===== src/rtl/priority_decoder_if.sv =====
// rtl/priority_decoder_if.sv - request/result bus bundle for priority_decoder
//
// Groups the request handshake (idx_i, op_i, in_valid_i, in_ready_o, flush_i)
// and the result handshake (onehot_o, mask_o, count_o, empty_o, out_valid_o,
// out_ready_i). Signal suffixes are from the decoder's point of view.
// slave modport: the decoder. master modport: the requester/consumer.
interface priority_decoder_if #(
    parameter int SIZE = 5
);
    localparam int N = 1 << SIZE;

    logic [SIZE-1:0] idx_i;
    logic [1:0]      op_i;
    logic            in_valid_i;
    logic            in_ready_o;
    logic            flush_i;
    logic [N-1:0]    onehot_o;
    logic [N-1:0]    mask_o;
    logic [SIZE:0]   count_o;
    logic            empty_o;
    logic            out_valid_o;
    logic            out_ready_i;

    modport slave (
        input  idx_i, op_i, in_valid_i, flush_i, out_ready_i,
        output in_ready_o, onehot_o, mask_o, count_o, empty_o, out_valid_o
    );

    modport master (
        output idx_i, op_i, in_valid_i, flush_i, out_ready_i,
        input  in_ready_o, onehot_o, mask_o, count_o, empty_o, out_valid_o
    );
endinterface


===== src/rtl/priority_decoder.sv =====
// rtl/priority_decoder.sv - index decoder with mask register and one-entry output stage
//
// Ports:
//   clk_i   - clock, all state changes on the rising edge
//   rst_n_i - asynchronous active-low reset
//   bus     - priority_decoder_if slave modport:
//             idx_i/op_i/in_valid_i/in_ready_o : request (LOAD/SET/CLR/TOGGLE)
//             flush_i                          : synchronous clear of the mask
//             onehot_o/mask_o/count_o/empty_o  : registered result
//             out_valid_o/out_ready_i          : result handshake
module priority_decoder #(
    parameter int SIZE = 5
) (
    input  logic                clk_i,
    input  logic                rst_n_i,
    priority_decoder_if.slave   bus
);
    localparam int N = 1 << SIZE;

    localparam logic [1:0] OP_LOAD   = 2'b00;
    localparam logic [1:0] OP_SET    = 2'b01;
    localparam logic [1:0] OP_CLR    = 2'b10;
    localparam logic [1:0] OP_TOGGLE = 2'b11;

    typedef enum logic {
        ST_EMPTY = 1'b0,
        ST_FULL  = 1'b1
    } state_t;

    state_t          state_q, state_d;
    logic [N-1:0]    onehot_q, onehot_d;
    logic [N-1:0]    mask_q, mask_d;
    logic [SIZE:0]   count_q, count_d;
    logic            empty_q, empty_d;

    logic            in_ready;
    logic            accept;
    logic [N-1:0]    dec;
    logic [N-1:0]    base;

    // Consumer draining the slot this cycle frees it for a new request.
    assign in_ready = (state_q == ST_EMPTY) || bus.out_ready_i;
    assign accept   = bus.in_valid_i && in_ready;
    assign dec      = {{(N-1){1'b0}}, 1'b1} << bus.idx_i;
    // Flush is applied before the op, so an accepted op sees a zero mask.
    assign base     = bus.flush_i ? '0 : mask_q;

    always_comb begin
        state_d  = state_q;
        onehot_d = onehot_q;
        mask_d   = base;
        count_d  = '0;

        if (accept) begin
            onehot_d = dec;
            case (bus.op_i)
                OP_LOAD:   mask_d = dec;
                OP_SET:    mask_d = base | dec;
                OP_CLR:    mask_d = base & ~dec;
                OP_TOGGLE: mask_d = base ^ dec;
                default:   mask_d = base;
            endcase
        end

        for (int i = 0; i < N; i++) begin
            count_d = count_d + {{SIZE{1'b0}}, mask_d[i]};
        end
        empty_d = (mask_d == '0);

        case (state_q)
            ST_EMPTY: if (accept) state_d = ST_FULL;
            ST_FULL:  if (!accept && bus.out_ready_i) state_d = ST_EMPTY;
            default:  state_d = ST_EMPTY;
        endcase
    end

    always_ff @(posedge clk_i or negedge rst_n_i) begin
        if (!rst_n_i) begin
            state_q  <= ST_EMPTY;
            onehot_q <= '0;
            mask_q   <= '0;
            count_q  <= '0;
            empty_q  <= 1'b1;
        end else begin
            state_q  <= state_d;
            onehot_q <= onehot_d;
            mask_q   <= mask_d;
            count_q  <= count_d;
            empty_q  <= empty_d;
        end
    end

    assign bus.in_ready_o  = in_ready;
    assign bus.out_valid_o = (state_q == ST_FULL);
    assign bus.onehot_o    = onehot_q;
    assign bus.mask_o      = mask_q;
    assign bus.count_o     = count_q;
    assign bus.empty_o     = empty_q;
endmodule


===== src/flat_wrapper.sv =====
// flat-port wrapper written by rule: the top's interface ports become plain ports
module priority_decoder_flat 
#(
    parameter int SIZE = 5
)
  (clk_i, rst_n_i, bus_idx_i, bus_op_i, bus_in_valid_i, bus_flush_i, bus_out_ready_i, bus_in_ready_o, bus_onehot_o, bus_mask_o, bus_count_o, bus_empty_o, bus_out_valid_o);
  priority_decoder_if #(.SIZE(SIZE)) bus_i ();
  input  logic clk_i;
  input  logic rst_n_i;
  input wire logic [$bits(bus_i.idx_i)-1:0] bus_idx_i;
  input wire logic [$bits(bus_i.op_i)-1:0] bus_op_i;
  input wire logic [$bits(bus_i.in_valid_i)-1:0] bus_in_valid_i;
  input wire logic [$bits(bus_i.flush_i)-1:0] bus_flush_i;
  input wire logic [$bits(bus_i.out_ready_i)-1:0] bus_out_ready_i;
  output wire logic [$bits(bus_i.in_ready_o)-1:0] bus_in_ready_o;
  output wire logic [$bits(bus_i.onehot_o)-1:0] bus_onehot_o;
  output wire logic [$bits(bus_i.mask_o)-1:0] bus_mask_o;
  output wire logic [$bits(bus_i.count_o)-1:0] bus_count_o;
  output wire logic [$bits(bus_i.empty_o)-1:0] bus_empty_o;
  output wire logic [$bits(bus_i.out_valid_o)-1:0] bus_out_valid_o;
  assign bus_i.idx_i = bus_idx_i;
  assign bus_i.op_i = bus_op_i;
  assign bus_i.in_valid_i = bus_in_valid_i;
  assign bus_i.flush_i = bus_flush_i;
  assign bus_i.out_ready_i = bus_out_ready_i;
  assign bus_in_ready_o = bus_i.in_ready_o;
  assign bus_onehot_o = bus_i.onehot_o;
  assign bus_mask_o = bus_i.mask_o;
  assign bus_count_o = bus_i.count_o;
  assign bus_empty_o = bus_i.empty_o;
  assign bus_out_valid_o = bus_i.out_valid_o;
  priority_decoder #(.SIZE(SIZE)) u_core (.clk_i(clk_i), .rst_n_i(rst_n_i), .bus(bus_i));
endmodule

===== config.mk =====
export PLATFORM = asap7
export DESIGN_NAME = priority_decoder_flat
export DESIGN_NICKNAME = d
export VERILOG_FILES = /design/src/rtl/priority_decoder_if.sv /design/src/rtl/priority_decoder.sv /design/src/flat_wrapper.sv
export SDC_FILE = /design/constraint.sdc
export NUM_CORES = 1
export LEC_CHECK = 0
export BUFFER_PORTS_ARGS = -buffer_cell BUFx2_ASAP7_75t_R
export CAP_MARGIN = 20
export CORE_MARGIN = 1
export CORE_UTILIZATION = 50
export CORNER = TC
export CTS_BUF_LIST = BUFx8_ASAP7_75t_R
export DETAILED_ROUTE_END_ITERATION = 6
export GPL_ROUTABILITY_DRIVEN = 0
export HOLD_SLACK_MARGIN = 10.0
export PLACE_DENSITY = 0.81
export SLEW_MARGIN = 15
export SYNTH_ARGS = -nofsm -noshare
export SYNTH_HDL_FRONTEND = slang
export SYNTH_SLANG_ARGS = --single-unit

===== constraint.sdc =====
# times in ps, capacitances in fF
create_clock -name clk_i -period 780 [get_ports clk_i]
set_input_delay 78 -clock clk_i [delete_from_list [all_inputs] [get_ports clk_i]]
set_output_delay 78 -clock clk_i [all_outputs]
set_load 0.5 [all_outputs]

---- Word level (Yosys, flattened, before mapping) ----
Cells that the tools add are included.
operators by class
  add/subtract/negate cells ............... 31
  equality and inequality tests ........... 3
  shifts and indexed selects .............. 1
  muxes and demuxes ....................... 6
  bitwise logic cells ..................... 5
  reduce and logical (&&, ||, !) cells .... 6
operators with widths
  operator                number
  $add A6 B1 Y6           30
  $pmux W32 S4            1
  $mux W32                2
  $and A32 B32 Y32        1
  $logic_not A32 Y1       1
  $not A32 Y32            1
  $or A32 B32 Y32         1
  $shl A1 B5 Y32 const A  1
  $xor A32 B32 Y32        1
  $eq A2 B2 Y1 const B    2
  $add A1 B1 Y2           1
  $eq A2 B1 Y1 const B    1
  $logic_and A1 B1 Y1     2
  $logic_not A2 Y1        1
  $mux W1                 2
  $pmux W1 S2             1
  $logic_not A1 Y1        1
  $logic_or A1 B1 Y1      1
  $not A1 Y1              1
word-level totals
  bits in registers ....................... 72
  word-level logic and storage cells ...... 57

---- Longest topological paths before layout ----
Gate-level depths: netlist of run 1.
  word-level depth ........................ 36
  gate-level depth with buffers ........... 25
  depth with buffers taken out ............ 24

---- Least setup slack after synthesis of run 1 ----
OpenSTA, ideal clock, no wires.
  path kind ............................... input-to-reg
  start ................................... input port bus_idx_i[2]
  end ..................................... register u_core.count_q[3] (netlist: u_core.bus.count_o[3])
  arrival time ............................ 843.2 ps
  setup slack ............................. -82.0 ps
  stages on the path ...................... 23
  path through ............................ BUFx2 > OR3x1 > OR3x1 > AO21x1 > OA21x2 > INVx1 > XNOR2x2 > FAx1 > FAx1 > FAx1 > INVx1 > FAx1 > INVx1 > FAx1 > INVx1 > FAx1 > INVx1 > FAx1 > INVx1 > FAx1 > FAx1 > XNOR2x2 > XNOR2x2
on the way
  longest elaborated chain between the ends .. 36
RTL lines
  element                         RTL line                source
  start: declaration              flat_wrapper.sv:10      input wire logic [$bits(bus_i.idx_i)-1:0] bus_idx_i;
  $shl A1 B5 Y32 *                priority_decoder.sv:44  assign dec = {{(N-1){1'b0}}, 1'b1} << bus.idx_i;
  $not A32 Y32                    priority_decoder.sv:59  OP_CLR: mask_d = base & ~dec;
  $and A32 B32 Y32                priority_decoder.sv:59
  $pmux W32 S4 *                  priority_decoder.sv:56  case (bus.op_i)
  $mux W32 *                      priority_decoder.sv:54  if (accept) begin
  named net u_core.mask_d[0]      priority_decoder.sv:32  logic [N-1:0] mask_q, mask_d;
  $add A1 B1 Y2 *                 priority_decoder.sv:66  count_d = count_d + {{SIZE{1'b0}}, mask_d[i]};
  $add A6 B1 Y6 * (30 in series)  priority_decoder.sv:66
  named net u_core.count_d[3]     priority_decoder.sv:33  logic [SIZE:0] count_q, count_d;
  end signal: assignment          priority_decoder.sv:88  count_q <= count_d;
  end: declaration                priority_decoder.sv:33
The timed path passes the listed nets; every way through them passes the cells marked *.
A chain may end at the register's enable or synchronous reset.

---- Worst setup path after layout of run 1 ----
  start ................................... register u_core.state_q (netlist: u_core.bus.out_valid_o)
  end ..................................... register u_core.count_q[3] (netlist: u_core.bus.count_o[3])
RTL lines
  element                      RTL line                source
  start: declaration           priority_decoder.sv:30  state_t state_q, state_d;
  start signal: assignment     priority_decoder.sv:85  state_q <= state_d;
  $not A1 Y1                   priority_decoder.sv:42  assign in_ready = (state_q == ST_EMPTY) || bus.out_ready_i;
  $logic_or A1 B1 Y1           priority_decoder.sv:42
  $logic_and A1 B1 Y1          priority_decoder.sv:43  assign accept = bus.in_valid_i && in_ready;
  $mux W32                     priority_decoder.sv:54
  named net u_core.mask_d[24]  priority_decoder.sv:32
  $add A6 B1 Y6 (8 in series)  priority_decoder.sv:66
  named net u_core.count_d[3]  priority_decoder.sv:33
The timed path passes the listed nets, and every way through them passes these cells.

==> results.md, run 1 <==
- Most frequent CP cell: FAx1
- Switching Fraction: 33.48%
- Area share of the largest cell type after synthesis: 40.18%
- Ys async rst share: 100.0%
- Power, Total: 0.0002066 W
- Sequential cell area: 27.29 sq um
- WHS Path Cells: 1
- Max FO, Critical Path: 5
- Pin count of the biggest net entering global routing: 73
- # nets final: 783
- Final setup vio count: 4
- Final min period: 828.7 ps
- Global Route Usage Sum: 11.75%
- Vias: 5714
- Die W: 13.66 microns
- Die height: 13.66 microns
- Slowest cell on the critical path: DFFASRHQNx1
- Row cnt: 42
- Via density per instance: 6.851
- Wire per inst: 2.044 microns
- Sw power: 0.00006919 W
- FMAX: 1.207 GHz
- FF-to-FF Start: u_core.bus.out_valid_o$_DFF_PN0_
- CTS tree: done
- Seq/Total Area, Yosys: 40.18%
- TritonRoute pass-1 iters: 4
- Initial Utilization: 51.59%
- CTS buffer count: 9
- Share of cells above drive strength 1: 35.87%
- Max-Cap Viols: 0
- Worst setup SP type: flop
- Util after Layout: 67.02%
- Crit path capture type: flop
- Overflow left after global routing: 0
- RSZ-0062 raised after global routing: true
- Critical path's largest stage delay: 64 ps
- Power per cell area: 2342 mW/mm^2
- Reg-to-Reg End: u_core.bus.count_o[3]$_DFF_PN0_
- Cell taking the most area after synthesis: DFFASRHQNx1
- HPWL after DPL: 1364 microns
- Area of the multi-input gates: 32.88 sq um
- # DRC: 0
- Avg Inst Size Synth: 0.1311 sq um
- Routed Antenna Nets: 0
- CP delay by family, top: adder cells
- First-pass GRT wire length: 2713 microns
- Worst Reg-to-Reg Cells: 25
- Hold Path Class: reg -> reg
- Clock Path Buffers: 2
- Combinational share of power: 23.8%
- Skew-Pair Late Insertion Delay: 54 ps
- Synth-to-Final Area Change: 29.90%
- Hold Path Sink: u_core.bus.onehot_o[0]$_DFFE_PN0P_
- Clock power share: 42.8%
- Yosys cell types: 37
- Skew final: 2.917 ps
- Sum of negative setup slack: -105.3 ps
- Post-Synthesis Cells: 518
- Fill cell count: 651
- Total wire length: 1705 microns
- Peak supply drop: 1.091 mV
- Hold Path Origin: u_core.bus.onehot_o[0]$_DFFE_PN0P_
- Part of the power in registers: 33.4%
- R2R Setup Slk: -49 ps
- Root Driver: BUFx8
- Worst EP arrival: 866 ps
- Port bufs: 84
- Die area: 186.5 sq um
- Largest cells by area after synthesis: DFFASRHQNx1, INVx1, FAx1, NAND2x1, AND4x1
- Leakage power figure: 76.63 nW
- Result of the run: complete, but fails checks
- Measured slew at the worst slew-check pin: 249.0 ps
- Ant diodes: 0
- Synthesized flop and latch total: 72
- Fin. Hold Viols: 0
- Syn Std Cell Area: 67.93 sq um
- Worst Path Required: 818 ps
- Max transition margin: 22.19%
- Initial DRC count: 151
- Io pins: 85
- Bufs and invs on worst path: 10
- Crit share post-route: 106.2%
- Total stage count of the critical path: 25
- Clk sinks: 72
- Hold_buf cts: 0
- Cell Int Power: 0.0001374 W
- Synth warn: 1
- H-tree depth: 3
- Most common cell in the netlist: INVx1
- WS Path Type: reg -> reg
- Core Region: 131.7 sq um
- Post-synth top cells: INVx1, DFFASRHQNx1, NAND2x1
- Final WS setup: -48.72 ps
- Failing checks: setup timing
- CTS clk-pin slew, worst paths: 15 ps
- Prevailing post-synth register cell: DFFASRHQNx1
- Vias in the first global route: 5429
- Final Max Slew Viols: 0
## worst max path at each step
| stage | end | start | slack, ps |
|---|---|---|---|
| 2_1_floorplan | u_core.bus.count_o[3]$_DFF_PN0_ | bus_idx_i[2] | -35 |
| 3_3_place_gp | u_core.bus.count_o[3]$_DFF_PN0_ | bus_idx_i[4] | -75 |
| 3_5_place_dp | u_core.bus.count_o[3]$_DFF_PN0_ | bus_out_ready_i | -86 |
| 4_1_cts | u_core.bus.count_o[3]$_DFF_PN0_ | u_core.bus.out_valid_o$_DFF_PN0_ | -63 |
| 5_1_grt | u_core.bus.count_o[3]$_DFF_PN0_ | u_core.bus.out_valid_o$_DFF_PN0_ | -87 |
| 6_report | u_core.bus.count_o[3]$_DFF_PN0_ | u_core.bus.out_valid_o$_DFF_PN0_ | -49 |
## power by group through the flow
stage | Sequential, W | Clock (W) | Combinational [W]
CTS | 0.0000691 | 0.0000891 | 0.0000487
global placement | 0.0000707 | 0 | 0.0000464
detailed placement | 0.0000708 | 0 | 0.0000471
floorplan | 0.0000705 | 0 | 0.0000312
finish | 0.0000691 | 0.0000884 | 0.0000492
global route | 0.0000692 | 0.0000927 | 0.0000515
## layout make-up
type / instances / share of cell area [%]
Tie cell: 72 / 3.569
Inverter: 133 / 6.742
Tap cell: 84 / 2.776
Sequential cell: 72 / 30.93
Multi-Input combinational cell: 285 / 37.26
Timing Repair Buffer: 173 / 16.26
Clock inverter: 4 / 0.2809
Clock buffer: 11 / 2.181
## timing repair
action	CTS	global route
gates resized for setup	7	4
setup buffers	9	2
setup endpoints to repair	5	5
pin swaps	18	18
## sequential cells by signal, indices dropped and copies added, names as in the netlist
name / cells
u_core.bus.out_valid_o: 1
u_core.bus.empty_o: 1
u_core.bus.mask_o: 32
u_core.bus.count_o: 6
u_core.bus.onehot_o: 32
## cell families after synthesis
kind of cell	share of synthesized area, %
XOR/XNOR	1.653
buffers and inverters	11.98
flip-flops	40.18
adder cells (fa/ha/maj)	7.899
AO/OA/AOI/OAI	16.74
AND/OR/NAND/NOR	21.49
other	0.06439
## metrics by stage
stage          hold slack (ps)  worst slack (ps)  cell area [sq um]  instances
3_3_place_gp             56.70            -74.50              84.55        808
6_report                 55.67            -48.72              88.24        834
5_1_grt                  57.80            -87.27              88.24        834
3_5_place_dp             56.48            -86.16              84.55        808
4_1_cts                  56.19            -63.37              87.80        832
2_1_floorplan            51.33            -34.98              71.46        589
## layout by cell type, fill, tap and decap left out, types with 25 or more instances in the layout
master and n:
AND4x1 28, AO21x1 27, BUFx2 84, BUFx3 81
DFFASRHQNx1 72, FAx1 25, INVx1 128, NAND2x1 34
TIEHIx1 72
## routing by layer
| metal | track usage [%] | wire length (microns) | share of wire [%] | vias to the layer above |
|---|---|---|---|---|
| M3 | 24.57 | 878 | 51 | 498 |
| M6 | 0 | 0 | 0 | 0 |
| M1 | - | - | - | 2018 |
| M2 | 24.90 | 515 | 30 | 3110 |
| M4 | 3.827 | 234 | 14 | 88 |
| M7 | 0 | 0 | 0 | - |
| M5 | 4.182 | 76 | 4.5 | 0 |
Note: power is estimated with default switching activity, not from simulation.
==> run 2, diff against run 1 <==
--- a/config.mk
+++ b/config.mk
@@ -14,7 +14,7 @@
 export DETAILED_ROUTE_END_ITERATION = 6
 export GPL_ROUTABILITY_DRIVEN = 0
 export HOLD_SLACK_MARGIN = 10.0
-export PLACE_DENSITY = 0.81
+export PLACE_DENSITY = 0.76
 export SLEW_MARGIN = 15
 export SYNTH_ARGS = -nofsm -noshare
 export SYNTH_HDL_FRONTEND = slang
==> results.md, run 2 (synthesis results as in run 1) <==
- Result of the run: complete, but fails checks
- Failing checks: setup timing
- Worst setup SP type: flop
- CTS buffer count: 9 (unchanged)
- Measured slew at the worst slew-check pin: 238.4 ps (-10.63 ps)
- Row cnt: 42 (unchanged)
- Slowest cell on the critical path: FAx1
- R2R Setup Slk: -44 ps (+5 ps)
- Vias in the first global route: 5370 (-1.1%)
- Ant diodes: 0 (unchanged)
- Max FO, Critical Path: 7 (+2)
- Combinational share of power: 24.9% (+1.1 points)
- Initial DRC count: 164 (+8.6%)
- Port bufs: 84 (unchanged)
- WL M4: 216 microns (-7.7%)
- Most frequent CP cell: FAx1
- Final Non-Filler Cells: 853 (+2.3%)
- Final setup vio count: 4 (unchanged)
- Worst Reg-to-Reg Cells: 23 (-8.0%)
- Peak supply drop: 1.720 mV (+58%)
- Crit path capture type: flop
- CTS clk-pin slew, worst paths: 16 ps (about the same)
- HPWL after DPL: 1374 microns (+0.73%)
- Total stage count of the critical path: 23 (-8.0%)
- CP Capture Point: u_core.bus.count_o[3]$_DFF_PN0_
- Final Max Slew Viols: 0 (unchanged)
- RSZ-0062 raised after global routing: true
- Hold Path Class: reg -> reg
- Dpl cells: 821 (+1.6%)
- Clock power share: 41.3% (-1.5 points)
- M3 WL post-DR: 876 microns (-0.23%)
- Global Route Usage Sum: 11.89% (+0.14 points)
- Most common cell after layout, fill and taps aside: INVx1
- Critical path's largest stage delay: 65 ps (about the same)
- Final WS setup: -43.57 ps (+5.153 ps)
- Overflow left after global routing: 0 (unchanged)
- Sum of negative setup slack: -116.2 ps (-10.84 ps)
- H-tree depth: 3 (unchanged)
- Die height: 13.66 microns (unchanged)
- CP delay by family, top: adder cells
- Power, Total: 0.0002040 W (-1.3%)
- Synth-to-Final Area Change: 31.92%
- Clock Path Buffers: 2 (unchanged)
- Clk sinks: 72 (unchanged)
- # DRC: 0 (unchanged)
- Share of cells above drive strength 1: 37.32% (+1.5 points)
- CTS tree: done
- Skew final: 2.681 ps (-0.2358 ps)
- Skew-Pair Late Insertion Delay: 54 ps (about the same)
- Part of the power in registers: 33.8% (+0.4 points)
- Reg-to-Reg End: u_core.bus.count_o[3]$_DFF_PN0_
- Switching Fraction: 35.37% (+1.9 points)
- Bufs and invs on worst path: 8 (-2)
- Worst Path Required: 817 ps (about the same)
- Most frequent cells in the layout: INVx1, BUFx3, BUFx2, DFFASRHQNx1, TIEHIx1
- Wire per inst: 2.019 microns (-1.3%)
- Cell Int Power: 0.0001318 W (-4.1%)
- Leakage power figure: 78.76 nW (+2.8%)
- Cell Chain, Critical Path: BUFx6f > OA21x2 > AND3x4 > OR4x1 > AND2x2 > INVx2 > FAx1 > FAx1 > BUFx3 > FAx1 > INVx1 > FAx1 > INVx1 > FAx1 > INVx1 > FAx1 > INVx1 > FAx1 > INVx1 > FAx1 > FAx1 > XNOR2x2 > XNOR2x2
- Via density per instance: 6.709 (-2.1%)
- Root Driver: BUFx8
- Wl on M2: 561 microns (+8.9%)
- Final min period: 823.6 ps (-5.153 ps)
- Critical Path Start: u_core.bus.out_valid_o$_DFF_PN0_
- Core Region: 131.7 sq um (unchanged)
- Sw power: 0.00007215 W (+4.3%)
- Pin count of the biggest net entering global routing: 73 (unchanged)
- Worst EP arrival: 861 ps (-6 ps)
- Die area: 186.5 sq um (unchanged)
- Fin. Hold Viols: 0 (unchanged)
- Vias: 5723 (+0.16%)
- TritonRoute pass-1 iters: 4 (unchanged)
- FMAX: 1.214 GHz (+0.63%)
- Crit share post-route: 105.6% (-0.66 points)
- WS Path Type: reg -> reg
- Hold_buf cts: 0 (unchanged)
- Initial Utilization: 51.59% (unchanged)
- Total wire length: 1722 microns (+1.0%)
- Routed Antenna Nets: 0 (unchanged)
- Max-Cap Viols: 0 (unchanged)
- Power per cell area: 2277 mW/mm^2 (-2.8%)
- First-pass GRT wire length: 2726 microns (+0.48%)
- Io pins: 85 (unchanged)
- Max transition margin: 25.51% (+3.3 points)
- FF-to-FF Start: u_core.bus.out_valid_o$_DFF_PN0_
- # nets final: 801 (+2.3%)
- Die W: 13.66 microns (unchanged)
==> run 2: changes by cell type in the layout (fill, tap and decap cells not counted), sizes merged <==
| cell | change |
|---|---|
| AND3 | +1 |
| BUF | +15 |
| INV | +3 |
==> run 2: timing repair <==
action / in CTS / in global routing
setup endpoints to repair: 4 / 5
gates resized for setup: 7 / 1
cloned: 1 / 0
pin swaps: 19 / 6
setup buffers: 15 / 0
==> run 2: final cells by class <==
| cell class | count | area (sq um) |
|---|---|---|
| Sequential cell | 72 | 27.29 |
| Tie cell | 72 | 3.149 |
| Clock buffer | 9 | 1.575 |
| Inverter | 133 | 5.934 |
| Multi-Input combinational cell | 286 | 32.82 |
| Clock inverter | 7 | 0.4666 |
| Timing Repair Buffer | 190 | 15.92 |
| Tap cell | 84 | 2.449 |
| Fill cell | 698 | 42.05 |
==> run 2: worst min-delay path by stage <==
stage / from / to / slack (ps) / depth (start not counted)
floorplan: rst_n_i / u_core.bus.empty_o$_DFF_PN1_ / 51 / 0
global placement: u_core.bus.onehot_o[0]$_DFFE_PN0P_ / u_core.bus.onehot_o[0]$_DFFE_PN0P_ / 57 / 1
CTS: u_core.bus.onehot_o[0]$_DFFE_PN0P_ / u_core.bus.onehot_o[0]$_DFFE_PN0P_ / 57 / 1
global route: u_core.bus.onehot_o[0]$_DFFE_PN0P_ / u_core.bus.onehot_o[0]$_DFFE_PN0P_ / 60 / 1
finish: u_core.bus.onehot_o[0]$_DFFE_PN0P_ / u_core.bus.onehot_o[0]$_DFFE_PN0P_ / 56 / 1
detailed placement: u_core.bus.onehot_o[0]$_DFFE_PN0P_ / u_core.bus.onehot_o[0]$_DFFE_PN0P_ / 57 / 1
==> run 2: power by group through the flow <==
stage	registers [W]	logic (W)	clock network, W
after floorplan	0.0000705	0.0000312	0
after global placement	0.0000707	0.0000480	0
after detailed placement	0.0000708	0.0000485	0
after CTS	0.0000690	0.0000506	0.0000845
after global routing	0.0000691	0.0000533	0.0000889
final	0.0000689	0.0000508	0.0000842
==> run 2: per-stage QoR <==
step | area, sq um | hold slack, ps | setup WS, ps | util [%]
finish | 89.61 | 55.99 | -43.57 | 68.06
floorplan | 71.46 | 51.33 | -34.98 | -
detailed placement | 85.75 | 56.86 | -78.92 | 65.13
CTS | 89.59 | 56.51 | -34.71 | 68.05
global route | 89.61 | 60.01 | -78.66 | 68.06
global placement | 85.75 | 56.83 | -67.91 | 65.13
==> run 2: per-layer routing <==
| metal | up-vias | part of all wire [%] | global-route usage, % |
|---|---|---|---|
| M1 | 2056 | - | - |
| M2 | 3146 | 33 | 26.36 |
| M3 | 457 | 51 | 24.84 |
| M4 | 64 | 13 | 2.712 |
| M5 | 0 | 3.9 | 4.159 |
| M6 | 0 | 0 | 0 |
| M7 | - | 0 | 0 |
==> run 3, diff against run 2 <==
--- a/config.mk
+++ b/config.mk
@@ -11,10 +11,12 @@
 export CORE_UTILIZATION = 50
 export CORNER = TC
 export CTS_BUF_LIST = BUFx8_ASAP7_75t_R
+export CTS_CLUSTER_DIAMETER = 50
 export DETAILED_ROUTE_END_ITERATION = 6
 export GPL_ROUTABILITY_DRIVEN = 0
 export HOLD_SLACK_MARGIN = 10.0
 export PLACE_DENSITY = 0.76
+export SKIP_CTS_REPAIR_TIMING = 1
 export SLEW_MARGIN = 15
 export SYNTH_ARGS = -nofsm -noshare
 export SYNTH_HDL_FRONTEND = slang
==> results.md, run 3 (synthesis results as in run 1) <==
- Result of the run: complete, but fails checks
- Failing checks: setup timing
- Overflow left after global routing: 0 (unchanged)
- M3 usage: 24.25% (-0.59 points)
- CTS buffer count: 9 (unchanged)
- H-tree depth: 3 (unchanged)
- Worst Reg-to-Reg Cells: 22 (-4.3%)
- Max-Cap Viols: 0 (unchanged)
- TritonRoute pass-1 iters: 4 (unchanged)
- Hold Path Origin: u_core.bus.onehot_o[0]$_DFFE_PN0P_
- Share of cells above drive strength 1: 36.99% (-0.33 points)
- Worst setup SP type: flop
- Cell area after layout: 89.14 sq um (-0.52%)
- Total stage count of the critical path: 22 (-4.3%)
- Skew final: 2.456 ps (-0.2256 ps)
- # DRC: 0 (unchanged)
- Most frequent CP cell: FAx1
- Busiest layer in global routing: M2
- Port bufs: 84 (unchanged)
- R2R Setup Slk: -56 ps (-13 ps)
- Initial DRC count: 165 (+0.61%)
- Skew-Pair Late Insertion Delay: 54 ps (about the same)
- Max transition margin: 24.65% (-0.86 points)
- Clock Path Buffers: 2 (unchanged)
- Root Driver: BUFx8
- Cell Chain, Critical Path: OA21x2 > AND3x4 > OR4x1 > AND2x2 > INVx2 > FAx1 > FAx1 > BUFx3 > FAx1 > INVx1 > FAx1 > INVx1 > FAx1 > INVx1 > FAx1 > INVx1 > FAx1 > INVx1 > FAx1 > FAx1 > XNOR2x2 > XNOR2x2
- Hold Path Sink: u_core.bus.onehot_o[0]$_DFFE_PN0P_
- Ant diodes: 0 (unchanged)
- Total wire length: 1733 microns (+0.64%)
- Final min period: 836.3 ps (+12.76 ps)
- Dpl cells: 821 (unchanged)
- Crit share post-route: 107.2% (+1.6 points)
- Clk sinks: 72 (unchanged)
- FMAX: 1.196 GHz (-1.5%)
- Most frequent cells in the layout: INVx1, BUFx3, BUFx2, DFFASRHQNx1, TIEHIx1
- Worst Path Required: 817 ps (about the same)
- M2 Resource Use GR: 25.40% (-0.96 points)
- Max FO, Critical Path: 7 (unchanged)
- Reg-to-Reg End: u_core.bus.count_o[3]$_DFF_PN0_
- Sequential cell area: 27.29 sq um (unchanged)
- Row cnt: 42 (unchanged)
- Pin count of the biggest net entering global routing: 73 (unchanged)
- Die area: 186.5 sq um (unchanged)
- Global Route Usage Sum: 11.56% (-0.33 points)
- Vias: 5793 (+1.2%)
- Wire per inst: 2.041 microns (+1.1%)
- M4 Usage GRT: 2.690% (-0.022 points)
- Slowest cell on the critical path: DFFASRHQNx1
- Peak supply drop: 1.715 mV (-0.33%)
- Vias in the first global route: 5281 (-1.7%)
- Area of the multi-input gates: 32.82 sq um (unchanged)
- FF-to-FF Start: u_core.bus.out_valid_o$_DFF_PN0_
- Most common cell after layout, fill and taps aside: INVx1
- Routed Antenna Nets: 0 (unchanged)
- WS Path Type: reg -> reg
- Bufs and invs on worst path: 7 (-1)
- Die W: 13.66 microns (unchanged)
- CTS tree: done
- # nets final: 797 (-0.50%)
- Fill cell count: 700 (+0.29%)
- HPWL after DPL: 1374 microns (unchanged)
- Final WS setup: -56.34 ps (-12.76 ps)
- Power per cell area: 2281 mW/mm^2 (+0.17%)
- Critical path's largest stage delay: 84 ps (+19 ps)
- Die height: 13.66 microns (unchanged)
- CTS clk-pin slew, worst paths: 16 ps (about the same)
- Initial Utilization: 51.59% (unchanged)
- Fin. Hold Viols: 0 (unchanged)
- Synth-to-Final Area Change: 31.23%
- Placed instance area: 85.75 sq um (unchanged)
- Via density per instance: 6.823 (+1.7%)
- CP delay by family, top: adder cells
- Measured slew at the worst slew-check pin: 241.1 ps (+2.761 ps)
- Leakage power figure: 77.84 nW (-1.2%)
- RSZ-0062 raised after global routing: true
- Worst EP arrival: 874 ps (+13 ps)
- First-pass GRT wire length: 2659 microns (-2.5%)
- Final setup vio count: 4 (unchanged)
- Core Region: 131.7 sq um (unchanged)
- Io pins: 85 (unchanged)
- Crit path capture type: flop
- Final Non-Filler Cells: 849 (-0.47%)
- WHS Path Cells: 1 (unchanged)
- Final Max Slew Viols: 0 (unchanged)
- Sum of negative setup slack: -166.7 ps (-50.52 ps)
- Hold Path Class: reg -> reg
run 3: changes by cell type in the layout (fill, tap and decap cells not counted), sizes merged:
cell / previous run / this run
BUF: 199 / 195
run 3: area by class of cell:
cell class | count | area share [%]
clock buffer | 9 | 1.766
clock inverter | 7 | 0.5234
inverter | 133 | 6.657
multi-input combinational | 286 | 36.82
sequential | 72 | 30.62
tap | 84 | 2.748
tie | 72 | 3.533
timing repair buffer | 186 | 17.34
run 3: stage by stage:
stage          utilization [%]  worst slack, ps  hold WS (ps)  power (W)
5_1_grt                  67.71           -86.94         60.01  0.0002107
6_report                 67.71           -56.34         55.98  0.0002033
3_5_place_dp             65.13           -78.92         56.86  0.0001193
4_1_cts                  66.68           -66.87         56.51  0.0002024
2_1_floorplan                -           -34.98         51.33  0.0001017
3_3_place_gp             65.13           -67.91         56.83  0.0001186
run 3: layer usage:
metal	wire length (microns)	share of wire, %	vias to the layer above
M7	0	0	-
M1	-	-	2048
M6	0	0	0
M3	874	50	492
M4	224	13	72
M5	73	4.2	0
M2	560	32	3181
run 3: how the worst max path moves through the flow:
stage	startpoint	to
after floorplan	bus_idx_i[2]	u_core.bus.count_o[3]$_DFF_PN0_
after CTS	u_core.bus.out_valid_o$_DFF_PN0_	u_core.bus.count_o[3]$_DFF_PN0_
after global routing	u_core.bus.out_valid_o$_DFF_PN0_	u_core.bus.count_o[3]$_DFF_PN0_
final	u_core.bus.out_valid_o$_DFF_PN0_	u_core.bus.count_o[3]$_DFF_PN0_
after detailed placement	bus_idx_i[2]	u_core.bus.count_o[3]$_DFF_PN0_
after global placement	bus_in_valid_i	u_core.bus.count_o[3]$_DFF_PN0_
run 3: report_power, final:
group          switching [W]  leakage [nW]  internal, W  total [W]
registers         0.00000157          10.3    0.0000676  0.0000691
clock network      0.0000418          2.61    0.0000421  0.0000839
logic              0.0000285          64.9    0.0000217  0.0000502
